File: src/rtl/stream_fifo_pkg.sv
// stream_fifo_pkg
// Shared types, default parameters and helper functions for stream_fifo.
//   calc_cw     : width of count/threshold fields for a given depth
//   calc_pw     : width of a pointer that indexes 0..depth-1
//   calc_status : decode of the status flags from a word count
//   status_t    : packed status bundle (empty, full, almost_full, almost_empty)
// Optional feature macro used by the top: STREAM_FIFO_PEAK_EN.
package stream_fifo_pkg;

    localparam int unsigned DEF_WIDTH = 8;
    localparam int unsigned DEF_DEPTH = 8;
    localparam int unsigned DEF_AE_TH = 1;

    typedef struct packed {
        logic empty;
        logic full;
        logic almost_full;
        logic almost_empty;
    } status_t;

    // Count field must represent 0..depth inclusive.
    function automatic int unsigned calc_cw(input int unsigned depth);
        return $clog2(depth + 1);
    endfunction

    // Pointer field covers 0..depth-1; keep at least one bit.
    function automatic int unsigned calc_pw(input int unsigned depth);
        return (depth > 1) ? $clog2(depth) : 1;
    endfunction

    // Threshold compares naturally give af_th==0 -> 1 and af_th>depth -> 0.
    function automatic status_t calc_status(input int unsigned count,
                                            input int unsigned depth,
                                            input int unsigned ae_th,
                                            input int unsigned af_th);
        status_t s;
        s.empty        = (count == 0);
        s.full         = (count == depth);
        s.almost_full  = (count >= af_th);
        s.almost_empty = (count <= ae_th);
        return s;
    endfunction

endpackage

File: src/rtl/stream_fifo_ptr.sv
// stream_fifo_ptr
// Pointer counter that wraps explicitly from DEPTH-1 to 0 (any depth).
// Ports:
//   i_clk   : clock, rising edge
//   i_rst   : synchronous active-high reset
//   i_clear : synchronous flush, same effect as reset
//   i_inc   : advance pointer by one
//   o_ptr   : current pointer value, 0..DEPTH-1
module stream_fifo_ptr
    import stream_fifo_pkg::*;
#(
    parameter int unsigned DEPTH = DEF_DEPTH,
    parameter int unsigned PW    = calc_pw(DEPTH)
) (
    input  logic          i_clk,
    input  logic          i_rst,
    input  logic          i_clear,
    input  logic          i_inc,
    output logic [PW-1:0] o_ptr
);

    // Pointer register with explicit wrap at the last entry.
    always_ff @(posedge i_clk) begin
        if (i_rst || i_clear) begin
            o_ptr <= '0;
        end else if (i_inc) begin
            if (o_ptr == PW'(DEPTH - 1)) begin
                o_ptr <= '0;
            end else begin
                o_ptr <= o_ptr + PW'(1);
            end
        end
    end

endmodule

File: src/rtl/stream_fifo.sv
// stream_fifo
// Synchronous valid/ready FIFO with arbitrary depth, programmable
// almost-full threshold, almost-empty status and sticky protocol-error flags.
// Optional: define STREAM_FIFO_PEAK_EN to add o_peak_count (high-water mark).
// Ports:
//   i_clk, i_rst          : clock, synchronous active-high reset
//   i_clear               : synchronous flush of contents and sticky flags
//   i_af_th               : almost-full threshold (count >= i_af_th)
//   i_valid/o_ready/i_data: producer side
//   o_valid/i_ready/o_data: consumer side (o_data = head of queue)
//   o_word_count          : stored word count
//   o_empty/o_full/o_almost_full/o_almost_empty : status flags
//   o_err_drop            : sticky, producer dropped/changed a stalled word
//   o_err_underflow       : sticky, consumer ready while FIFO empty
//   o_peak_count          : (STREAM_FIFO_PEAK_EN only) peak word count
module stream_fifo
    import stream_fifo_pkg::*;
#(
    parameter int unsigned WIDTH = DEF_WIDTH,
    parameter int unsigned DEPTH = DEF_DEPTH,
    parameter int unsigned AE_TH = DEF_AE_TH,
    parameter int unsigned CW    = calc_cw(DEPTH)
) (
    input  logic             i_clk,
    input  logic             i_rst,
    input  logic             i_clear,
    input  logic [CW-1:0]    i_af_th,
    input  logic             i_valid,
    output logic             o_ready,
    input  logic [WIDTH-1:0] i_data,
    output logic             o_valid,
    input  logic             i_ready,
    output logic [WIDTH-1:0] o_data,
    output logic [CW-1:0]    o_word_count,
    output logic             o_empty,
    output logic             o_full,
    output logic             o_almost_full,
    output logic             o_almost_empty,
    output logic             o_err_drop,
    output logic             o_err_underflow
`ifdef STREAM_FIFO_PEAK_EN
    ,
    output logic [CW-1:0]    o_peak_count
`endif
);

    localparam int unsigned PW = calc_pw(DEPTH);

    logic [WIDTH-1:0] mem [DEPTH];
    logic [PW-1:0]    wr_ptr;
    logic [PW-1:0]    rd_ptr;
    logic [CW-1:0]    count_q;
    logic [CW-1:0]    count_d;
    logic             push;
    logic             pop;
    status_t          status;

    logic             stall_q;
    logic [WIDTH-1:0] data_q;
    logic             drop_det;
    logic             under_det;
    logic             err_drop_q;
    logic             err_under_q;

    // Status decode from the registered count; almost-full follows i_af_th live.
    assign status = calc_status(32'(count_q), DEPTH, AE_TH, 32'(i_af_th));

    assign o_empty        = status.empty;
    assign o_full         = status.full;
    assign o_almost_full  = status.almost_full;
    assign o_almost_empty = status.almost_empty;
    assign o_ready        = !status.full;
    assign o_valid        = !status.empty;
    assign o_word_count   = count_q;
    assign o_data         = mem[rd_ptr];

    // Handshakes; a cycle with i_clear discards both sides.
    assign push = i_valid && o_ready && !i_clear;
    assign pop  = o_valid && i_ready && !i_clear;

    stream_fifo_ptr #(
        .DEPTH (DEPTH),
        .PW    (PW)
    ) u_wr_ptr (
        .i_clk   (i_clk),
        .i_rst   (i_rst),
        .i_clear (i_clear),
        .i_inc   (push),
        .o_ptr   (wr_ptr)
    );

    stream_fifo_ptr #(
        .DEPTH (DEPTH),
        .PW    (PW)
    ) u_rd_ptr (
        .i_clk   (i_clk),
        .i_rst   (i_rst),
        .i_clear (i_clear),
        .i_inc   (pop),
        .o_ptr   (rd_ptr)
    );

    // Storage array; contents are intentionally not reset.
    always_ff @(posedge i_clk) begin
        if (push) begin
            mem[wr_ptr] <= i_data;
        end
    end

    // Next word count.
    always_comb begin
        count_d = count_q;
        if (i_clear) begin
            count_d = '0;
        end else if (push && !pop) begin
            count_d = count_q + CW'(1);
        end else if (pop && !push) begin
            count_d = count_q - CW'(1);
        end
    end

    // A stalled word must stay valid with unchanged data until accepted.
    assign drop_det  = stall_q && (!i_valid || (i_data != data_q));
    assign under_det = i_ready && !o_valid;

    // Count, stall history and sticky error flags.
    always_ff @(posedge i_clk) begin
        if (i_rst || i_clear) begin
            count_q     <= '0;
            stall_q     <= 1'b0;
            data_q      <= '0;
            err_drop_q  <= 1'b0;
            err_under_q <= 1'b0;
        end else begin
            count_q     <= count_d;
            stall_q     <= i_valid && !o_ready;
            data_q      <= i_data;
            err_drop_q  <= err_drop_q | drop_det;
            err_under_q <= err_under_q | under_det;
        end
    end

    assign o_err_drop      = err_drop_q;
    assign o_err_underflow = err_under_q;

`ifdef STREAM_FIFO_PEAK_EN
    logic [CW-1:0] peak_q;

    // High-water mark of the word count.
    always_ff @(posedge i_clk) begin
        if (i_rst || i_clear) begin
            peak_q <= '0;
        end else if (count_d > peak_q) begin
            peak_q <= count_d;
        end
    end

    assign o_peak_count = peak_q;
`endif

endmodule

File: config.mk
export PLATFORM = ihp-sg13g2
export DESIGN_NAME = stream_fifo
export DESIGN_NICKNAME = d
export VERILOG_FILES = /design/src/rtl/stream_fifo_pkg.sv /design/src/rtl/stream_fifo_ptr.sv /design/src/rtl/stream_fifo.sv
export SDC_FILE = /design/constraint.sdc
export NUM_CORES = 1
export LEC_CHECK = 0
export BUFFER_PORTS_ARGS = -buffer_cell sg13g2_buf_2
export CAP_MARGIN = 20
export CORE_MARGIN = 20
export CORE_UTILIZATION = 55
export CTS_CLUSTER_SIZE = 7
export DETAILED_ROUTE_END_ITERATION = 7
export HOLD_SLACK_MARGIN = 0.06
export PLACE_DENSITY_LB_ADDON = 0.12
export SYNTH_ARGS = -nofsm -noshare
export SYNTH_HDL_FRONTEND = slang
export SYNTH_SLANG_ARGS = --single-unit
File: constraint.sdc
create_clock -name i_clk -period 1.5 [get_ports i_clk]
set_clock_uncertainty 0.05 [all_clocks]
set_input_delay 0.15 -clock i_clk [delete_from_list [all_inputs] [get_ports i_clk]]
set_output_delay 0.15 -clock i_clk [all_outputs]
set_load 0.02 [all_outputs]
==> results of run 1 <==
worst min-delay path, stage by stage:
cell and delay [ns]:
sg13g2_buf_2 0.08, sg13g2_nor2_1 0.11, sg13g2_o21ai_1 0.06, sg13g2_a21oi_1 0.03
cells in the final DEF (no fill, tap or decap):
master                synthesis  layout
sg13g2_a21o_1                 3       3
sg13g2_a21oi_1                8       8
sg13g2_a221oi_1               2       2
sg13g2_a22oi_1                2       2
sg13g2_and2_1                12      12
sg13g2_and3_1                 1       1
sg13g2_buf_1                 12      26
sg13g2_buf_2                  8      42
sg13g2_buf_4                  1       2
sg13g2_buf_8                  3      16
sg13g2_dfrbpq_1              88      88
sg13g2_dlygate4sd3_1          0      10
sg13g2_inv_1                  8      16
sg13g2_mux2_1                64      64
sg13g2_mux2_2                 9       9
sg13g2_mux4_1                16      16
sg13g2_nand2_1                3       3
sg13g2_nand2b_1               6       6
sg13g2_nand3_1                6       6
sg13g2_nand3b_1               2       2
sg13g2_nand4_1                3       3
sg13g2_nor2_1                 8       8
sg13g2_nor2_2                 1       1
sg13g2_nor2b_1                4       4
sg13g2_nor2b_2                1       1
sg13g2_nor3_1                 6       6
sg13g2_nor4_1                 2       1
sg13g2_nor4_2                 3       4
sg13g2_o21ai_1                4       4
sg13g2_or2_1                  1       1
sg13g2_or4_2                  1       1
sg13g2_tiehi                  1      88
sg13g2_xnor2_1                6       6
sg13g2_xor2_1                 7       7
layer usage:
metal | routed length, um | track usage (%) | vias up
Metal1 | - | - | 1416
Metal2 | 6938 | 18.16 | 1147
Metal3 | 5352 | 11.22 | 26
Metal4 | 105 | 0 | 0
Metal5 | 0 | 0 | -
flip-flops by register name (all words and copies together), names as in the netlist, named ones only:
| register | flops |
|---|---|
| stall_q | 1 |
| u_rd_ptr.o_ptr | 3 |
| o_err_underflow | 1 |
| mem | 64 |
| o_word_count | 4 |
| o_err_drop | 1 |
| u_wr_ptr.o_ptr | 3 |
| data_q | 8 |
worst max path at each step:
| stage | endpoint |
|---|---|
| final | o_data[4] |
| after global routing | o_data[4] |
| after CTS | o_data[3] |
| after detailed placement | mem[3][1] |
| after global placement | mem[1][1] |
| after floorplan | flip-flop |
cell families after synthesis:
kind of cell	share of synthesized area [%]
flops	57.18
xor+xnor	2.503
compound gates	2.622
simple gates	7.894
mux	25.87
buf+inv	3.827
other cells	0.09627
report_power, final:
| part | switching (W) | total, W | internal (W) |
|---|---|---|---|
| Sequential | 0.0000520 | 0.00339 | 0.00334 |
| Combinational | 0.000156 | 0.000357 | 0.000201 |
| Clock | 0.000593 | 0.00141 | 0.000820 |
| Total | 0.000800 | 0.00516 | 0.00436 |
what timing repair did:
action                                  4_1_cts  5_1_grt
gates resized for setup                       3        2
endpoints found under the setup margin        7        9
pin swaps                                     0        0
setup buffers                                 0        0
hold buffers                                 10        0
endpoints found under the hold margin        18        0
through the flow:
step,setup WS (ns),setup TNS (ns),cell area [um2],power (W)
4_1_cts,0.02000,0,9106,0.005183
2_1_floorplan,0.04436,0,8170,0.003659
6_report,0.04778,0,9119,0.005162
5_1_grt,-0.03813,-0.1728,9119,0.005318
3_5_place_dp,0.1932,0,8499,0.003764
3_3_place_gp,0.2049,0,8499,0.003758
area by class of cell:
| cell class | count | area (um2) | area share (%) |
|---|---|---|---|
| sequential | 88 | 4311 | 47.27 |
| multi-input combinational | 181 | 2943 | 32.27 |
| timing repair buffer | 79 | 747.5 | 8.197 |
| tie | 88 | 638.7 | 7.004 |
| clock buffer | 17 | 391.9 | 4.298 |
| clock inverter | 8 | 43.55 | 0.4775 |
| inverter | 8 | 43.55 | 0.4775 |
==> impl_metrics.yaml, run 1 <==
setup_path:
  reg2reg_from: "u_wr_ptr.o_ptr[0]"
  regToRegSetupSlack_ns: 0.18
  end_kind: "primary output"
  kind_of_cell_adding_the_most_delay_to_the_critical_path: "multiplexers"
  startpoint_types: "flip-flop"
  worstPathMaxFanout: 6
  critical_path_depth: 4
  number_of_buffer_and_inverter_stages_on_the_critical_path: 2
  worstReg2RegEnd: "mem[1][1]"
  crit_arrival_ns: 1.25
  slowest_delay_ns: 0.27
  crit_path_cell_trace: "buf_4, mux4_1, mux2_1, buf_2"
  reg2reg_depth: 5
  worst_endpoint_required_time_ns: 1.30
  critPathSlowestCell: "sg13g2_mux4_1"
  worstSetupPathType: "reg2out"
floorplan:
  die_h_um: 157.1
  standard_cell_core_area_mm2: 0.01323
  fp.dieArea_mm2: 0.02467
  initial_utilization_pct: 57.00
  placementRows: 30
  die_x_um: 157.1
  nWellTaps: 0
  io_pins: 37
power:
  cellLeakagePower_nw: 311.0
  vdd.ir_drop.worst_v: 0.005095
  power_per_cell_area_mw_per_mm2: 566.1
timing:
  drv_fanout: 1
  maxClockFrequency_ghz: 0.6886
  timing_hold_violations_final: 0
  worst_hold_slack_ns: 0.08008
  grt_setup_unrepaired: "true"
  timing_max_transition_violations_final: 0
  worstMarginPinSlew_ns: 0.3151
  timing.max_slew.rel_slack_pct: 87.43
  min_period_over_period_pct: 96.81
  fin_crit_ns: 1.452
  setup_viol: 0
yosys:
  yosys_warnings: 1
  syn_inst: 302
  synth_area_mm2: 0.007539
  ys_dominant_reg_cell: "sg13g2_dfrbpq_1"
  synth.cells.most_frequent: "88 x sg13g2_dfrbpq_1, 64 x sg13g2_mux2_1, 16 x sg13g2_mux4_1"
  postSynthRegisterBits: 88
  yosysMostFrequentCell: "sg13g2_dfrbpq_1"
  synth_top_cell_area_share_pct: 57.18
  yosys.area.top_type: "sg13g2_dfrbpq_1"
  syn_avg_cell_area_um2: 24.96
  synth.yosys.seq_area_share_pct: 57.18
  netlist_top_cells_area: "sg13g2_dfrbpq_1 57%, sg13g2_mux2_1 15%, sg13g2_mux4_1 8.1%"
  synth_cell_type_count: 33
place:
  place.detailed.instances: 434
  io_buffers: 36
  post-dp-hpwl_um: 9181
  finalWeightedCongestion: 0.5372
clock_tree:
  clk_pin_slew_worst_paths_ns: 0.04
  tritoncts.num_buffers: 17
  clock_tree.buffer_depth: 2
  cts-root-buf: "sg13g2_buf_4"
  h-tree-depth: 4
  clk_latency_ns: 0.33
  cts_sink_cnt: 88
  clock_tree_from_tritoncts: "done"
layout:
  layout-area-overhead-vs-synth_pct: 20.96
  post_route_cells_drive_above_1_share_pct: 16.20
  final_cell_count_no_fill: 469
  finalCoreUtilization_pct: 68.94
  design.final.nets: 480
  fillCellCount: 608
  antenna-diode-count: 0
detailed_routing:
  detail_route.iter0.violations: 92
  drt_wl_total_um: 12400
  drtAntennaViolNets: 0
  route.vias.total: 2589
  avgRoutedWirePerCell_um: 26.43
  firstDrtPassIters: 4
  drt-vias-per-instance: 5.520
  drt_drc: 0
global_route:
  grt_antenna_before_repair: 0
  grt_pass1_wl_um: 18980
  number_of_global_route_vias_before_repair: 2740
  overflow: 0
  largest_net_degree_at_the_start_of_global_routing: 17
  grt_usage_pct: 7.145
min_path:
  whs_endpoint: "o_err_drop"
  worstHoldStart: "i_clear"
  worst_hold_path_cells: 4
  timing.hold.worst.class: "in2reg"
run_status:
  violations: "fanout limit"
  run_status: "finished with violations"
job:
  max-cap-violations: 0
No activity file was read; power rests on OpenSTA's default activity.
==> run 2, diff against run 1 <==
--- a/config.mk
+++ b/config.mk
@@ -7,6 +7,7 @@
 export LEC_CHECK = 0
 export BUFFER_PORTS_ARGS = -buffer_cell sg13g2_buf_2
 export CAP_MARGIN = 20
+export CORE_ASPECT_RATIO = 0.6
 export CORE_MARGIN = 20
 export CORE_UTILIZATION = 55
 export CTS_CLUSTER_SIZE = 7
==> impl_metrics.yaml, run 2 (synthesized netlist as in run 1, its figures left out) <==
setup_path:
  worstPathMaxFanout: 8
  crit_path_cell_trace: "buf_8, mux4_1, mux2_1, buf_2"
  worstSetupPathType: "reg2out"
  slowest_delay_ns: 0.26
  startpoint_types: "flip-flop"
  crit_arrival_ns: 1.18
  worst_endpoint_required_time_ns: 1.30
  end_kind: "primary output"
  critPathSlowestCell: "sg13g2_dfrbpq_2"
timing:
  drv_fanout: 1
  worst_hold_slack_ns: 0.08143
  fin_crit_ns: 1.384
  min_period_over_period_pct: 92.25
  timing_hold_violations_final: 0
  setup_viol: 0
  setup_ws_ns: 0.1163
  timing_max_transition_violations_final: 0
  setup_tns_ns: 0
  maxClockFrequency_ghz: 0.7227
  worstMarginPinSlew_ns: 0.3496
  timing.max_slew.rel_slack_pct: 86.06
  grt_setup_unrepaired: "false"
place:
  place_worst_setup_slack_ns: 0.1869
  finalWeightedCongestion: 0.4771
  post-dp-hpwl_um: 9739
  io_buffers: 36
layout:
  finalCoreUtilization_pct: 72.17
  fillCellCount: 558
  layout-area-overhead-vs-synth_pct: 25.44
  post_route_cells_drive_above_1_share_pct: 16.59
  final_common_cell: "sg13g2_tiehi"
  largest_register_ffs: 64
  mostFrequentLayoutCells: "88 x sg13g2_tiehi, 87 x sg13g2_dfrbpq_1, 64 x sg13g2_mux2_1"
  antenna-diode-count: 0
  top_register_by_number_of_flip_flops: "mem"
  design.final.nets: 475
clock_tree:
  h-tree-depth: 4
  clk_latency_ns: 0.29
  cts_sink_cnt: 88
  clk_pin_slew_worst_paths_ns: 0.03
  cts-root-buf: "sg13g2_buf_8"
  clock_tree_from_tritoncts: "done"
  post-cts-setup-buffers: 0
  clock_tree.buffer_depth: 2
  tritoncts.num_buffers: 17
global_route:
  grt_antenna_before_repair: 0
  overflow: 0
  grt_usage_pct: 7.111
  largest_net_degree_at_the_start_of_global_routing: 17
  number_of_global_route_vias_before_repair: 2902
  grt_pass1_wl_um: 19510
detailed_routing:
  avgRoutedWirePerCell_um: 27.68
  drt_wl_total_um: 12840
  drt-vias-per-instance: 5.588
  drt_drc: 0
  drtAntennaViolNets: 0
  detail_route.iter0.violations: 109
  route.vias.total: 2593
  firstDrtPassIters: 4
floorplan:
  io_pins: 37
  nWellTaps: 0
  initial_utilization_pct: 57.53
  fp.dieArea_mm2: 0.02498
  standard_cell_core_area_mm2: 0.01310
  placementRows: 23
  die_h_um: 130.7
  die_x_um: 191.1
power:
  power_switching_w: 0.0009413
  netSwitchingFraction_pct: 15.44
  vdd.ir_drop.worst_v: 0.009180
  power.combinational.fraction_pct: 5.9
  share_clk_of_total_power_pct: 38.3
  intPower_w: 0.005157
  power_frac_seq_pct: 55.7
  cellLeakagePower_nw: 295.7
  power_per_cell_area_mw_per_mm2: 644.9
job:
  max-cap-violations: 0
run_status:
  violations: "fanout limit"
  run_status: "finished with violations"
min_path:
  timing.hold.worst.class: "in2reg"
## run 2: critical path, delay by kind of cell, from the launching register on
family	cells	cell delay, ns
flops	1	0.26
buf+inv	2	0.24
mux	2	0.38
## run 2: power by group through the flow
stage	Clock [W]	Sequential, W	Combinational, W
after global routing	0.00245	0.00341	0.000395
final	0.00234	0.00340	0.000361
after CTS	0.00237	0.00340	0.000362
after detailed placement	0	0.00343	0.000344
after global placement	0	0.00342	0.000336
after floorplan	0	0.00340	0.000256
## run 2: area by class of cell
| class | count | area [um2] | share of cell area, % |
|---|---|---|---|
| Clock buffer | 17 | 749.3 | 7.924 |
| Clock inverter | 8 | 43.55 | 0.4605 |
| Inverter | 8 | 43.55 | 0.4605 |
| Multi-Input combinational cell | 181 | 2943 | 31.12 |
| Sequential cell | 88 | 4313 | 45.61 |
| Tie cell | 88 | 638.7 | 6.754 |
| Timing Repair Buffer | 74 | 725.8 | 7.675 |
## run 2: path summary, 6_finish.rpt
check	slack, ns	cells after the start	from	endpoint
worst min-delay path	0.08	3	i_rst	data_q[3]
worst max register to register	0.19	5	o_word_count[3]	mem[3][6]
worst max-delay path	0.12	4	flip-flop	o_data[6]
worst min register to register	0.24	2	o_err_underflow	o_err_underflow
## run 2: layer usage
layer / routed length, um / global-route usage (%)
Metal2: 6514 / 16.11
Metal3: 6188 / 12.67
Metal4: 139 / 0
Metal5: 0 / 0
## run 2: stage by stage
step	power, W	std cells	instance area, um2
2_1_floorplan	0.003659	389	8170
3_3_place_gp	0.003760	430	8504
3_5_place_dp	0.003773	430	8504
4_1_cts	0.006131	464	9446
5_1_grt	0.006255	464	9457
6_report	0.006098	464	9457
## run 2: what timing repair did
| action | CTS | global route |
|---|---|---|
| setup endpoints to repair | 2 | 1 |
| resized for setup | 1 | 1 |
| hold buffers | 9 | 0 |
| endpoints found under the hold margin | 16 | 0 |
==> run 3, diff against run 2 <==
--- a/config.mk
+++ b/config.mk
@@ -9,7 +9,7 @@
 export CAP_MARGIN = 20
 export CORE_ASPECT_RATIO = 0.6
 export CORE_MARGIN = 20
-export CORE_UTILIZATION = 55
+export CORE_UTILIZATION = 40
 export CTS_CLUSTER_SIZE = 7
 export DETAILED_ROUTE_END_ITERATION = 7
 export HOLD_SLACK_MARGIN = 0.06
==> impl_metrics.yaml, run 3 (synthesized netlist as in run 1, its figures left out) <==
run_status:
  run_status: "finished with violations"
  violations: "fanout limit"
setup_path:
  worstSetupPathType: "reg2out"
  worst_endpoint_required_time_ns: 1.30
  crit_path_cell_trace: "buf_2, mux4_1, mux2_1, buf_2"
  slowest_delay_ns: 0.27
  end_kind: "primary output"
  crit_arrival_ns: 1.22
  startpoint_types: "flip-flop"
  number_of_buffer_and_inverter_stages_on_the_critical_path: 2
  critPathSlowestCell: "sg13g2_mux4_1"
  kind_of_cell_adding_the_most_delay_to_the_critical_path: "multiplexers"
  worstPathMaxFanout: 5
  crit_path_frequent_cell: "sg13g2_buf_2"
floorplan:
  nWellTaps: 0
  placementRows: 27
  initial_utilization_pct: 41.82
  die_x_um: 217.2
  fp.dieArea_mm2: 0.03179
  die_h_um: 146.3
  io_pins: 37
  standard_cell_core_area_mm2: 0.01803
layout:
  final_area_mm2: 0.009444
  mostFrequentLayoutCells: "88 x sg13g2_dfrbpq_1, 88 x sg13g2_tiehi, 64 x sg13g2_mux2_1"
  design.final.nets: 477
  largest_register_ffs: 64
  antenna-diode-count: 0
  top_register_by_number_of_flip_flops: "mem"
  post_route_cells_drive_above_1_share_pct: 16.09
  layout-area-overhead-vs-synth_pct: 25.27
  finalCoreUtilization_pct: 52.39
place:
  post-dp-hpwl_um: 9609
  post_dp_cell_area_mm2: 0.008486
  io_buffers: 36
  finalWeightedCongestion: 0.4846
clock_tree:
  tritoncts.num_buffers: 17
  clk_pin_slew_worst_paths_ns: 0.03
  clk_latency_ns: 0.30
  clock_tree.buffer_depth: 2
  cts-root-buf: "sg13g2_buf_8"
  post-cts-setup-buffers: 0
  cts_sink_cnt: 88
  h-tree-depth: 4
  clock_tree_from_tritoncts: "done"
global_route:
  grt_antenna_before_repair: 0
  grt_pass1_wl_um: 19940
  grt_usage_pct: 5.714
  largest_net_degree_at_the_start_of_global_routing: 17
  overflow: 0
  number_of_global_route_vias_before_repair: 2870
min_path:
  timing.hold.worst.class: "in2reg"
power:
  power.combinational.fraction_pct: 5.9
  power_frac_seq_pct: 55.6
  vdd.ir_drop.worst_v: 0.005052
  power_switching_w: 0.0009405
  cellLeakagePower_nw: 597.5
  share_clk_of_total_power_pct: 38.5
  power_per_cell_area_mw_per_mm2: 645.7
  intPower_w: 0.005157
  netSwitchingFraction_pct: 15.42
timing:
  grt_setup_unrepaired: "false"
  timing_hold_violations_final: 0
  maxClockFrequency_ghz: 0.7047
  min_period_over_period_pct: 94.61
  setup_tns_ns: 0
  fin_crit_ns: 1.419
  worstMarginPinSlew_ns: 0.3144
  drv_fanout: 1
  timing.max_slew.rel_slack_pct: 87.46
  timing_max_transition_violations_final: 0
  setup_viol: 0
detailed_routing:
  drt-vias-per-instance: 5.459
  drt_drc: 0
  drt_wl_total_um: 12730
  avgRoutedWirePerCell_um: 27.33
  route.vias.total: 2544
  firstDrtPassIters: 4
  drtAntennaViolNets: 0
  detail_route.iter0.violations: 94
job:
  max-cap-violations: 0
==> run 3: final timing paths <==
kind	cells after the start	startpoint	slack (ns)	to
setup / recovery	4	flip-flop	0.08	o_data[2]
hold / removal	3	i_rst	0.09	u_wr_ptr.o_ptr[2]
setup reg to reg	5	o_word_count[3]	0.17	mem[4][0]
hold reg to reg	2	o_err_underflow	0.24	o_err_underflow
==> run 3: worst min-delay path: stages <==
cell,delay [ns]
sg13g2_buf_2,0.06
sg13g2_or2_1,0.14
sg13g2_a21oi_1,0.05
==> run 3: through the flow <==
step | hold WS [ns] | setup WS (ns) | cells | total power, W
floorplan | 0.2149 | 0.04436 | 389 | 0.003659
global placement | 0.2207 | 0.1684 | 432 | 0.003765
detailed placement | 0.2265 | 0.1627 | 432 | 0.003767
CTS | 0.08503 | 0.04016 | 466 | 0.006152
global route | 0.1142 | 0.003923 | 466 | 0.006293
finish | 0.09215 | 0.08086 | 466 | 0.006098
==> run 3: area by class of cell <==
| class | count | area, um2 |
|---|---|---|
| fillers | 968 | 8584 |
| flip-flops and latches | 88 | 4311 |
| multi-input cells | 181 | 2943 |
| clock buffers | 17 | 749.3 |
| repair buffers | 76 | 714.9 |
| tie cells | 88 | 638.7 |
| clock inverters | 8 | 43.55 |
| inverters | 8 | 43.55 |
==> run 3: power by group through the flow <==
stage	Sequential (W)	Clock (W)	Combinational [W]
3_3_place_gp	0.00342	0	0.000344
5_1_grt	0.00340	0.00250	0.000396
6_report	0.00339	0.00235	0.000360
2_1_floorplan	0.00340	0	0.000256
3_5_place_dp	0.00342	0	0.000346
4_1_cts	0.00339	0.00240	0.000363
==> run 3: metal layers <==
layer / share of wire [%] / wire, um / GRT usage [%] / up-vias
Metal5: 0 / 0 / 0 / -
Metal4: 0.53 / 68 / 0 / 0
Metal3: 52 / 6672 / 10.59 / 6
Metal2: 47 / 5993 / 12.41 / 1141
Metal1: - / - / - / 1397
==> run 3: timing repair <==
item / in CTS / in global routing
gates cloned: 0 / 0
hold endpoints to repair: 19 / 0
endpoints found under the setup margin: 5 / 1
resized for setup: 2 / 1
hold buffers: 9 / 0
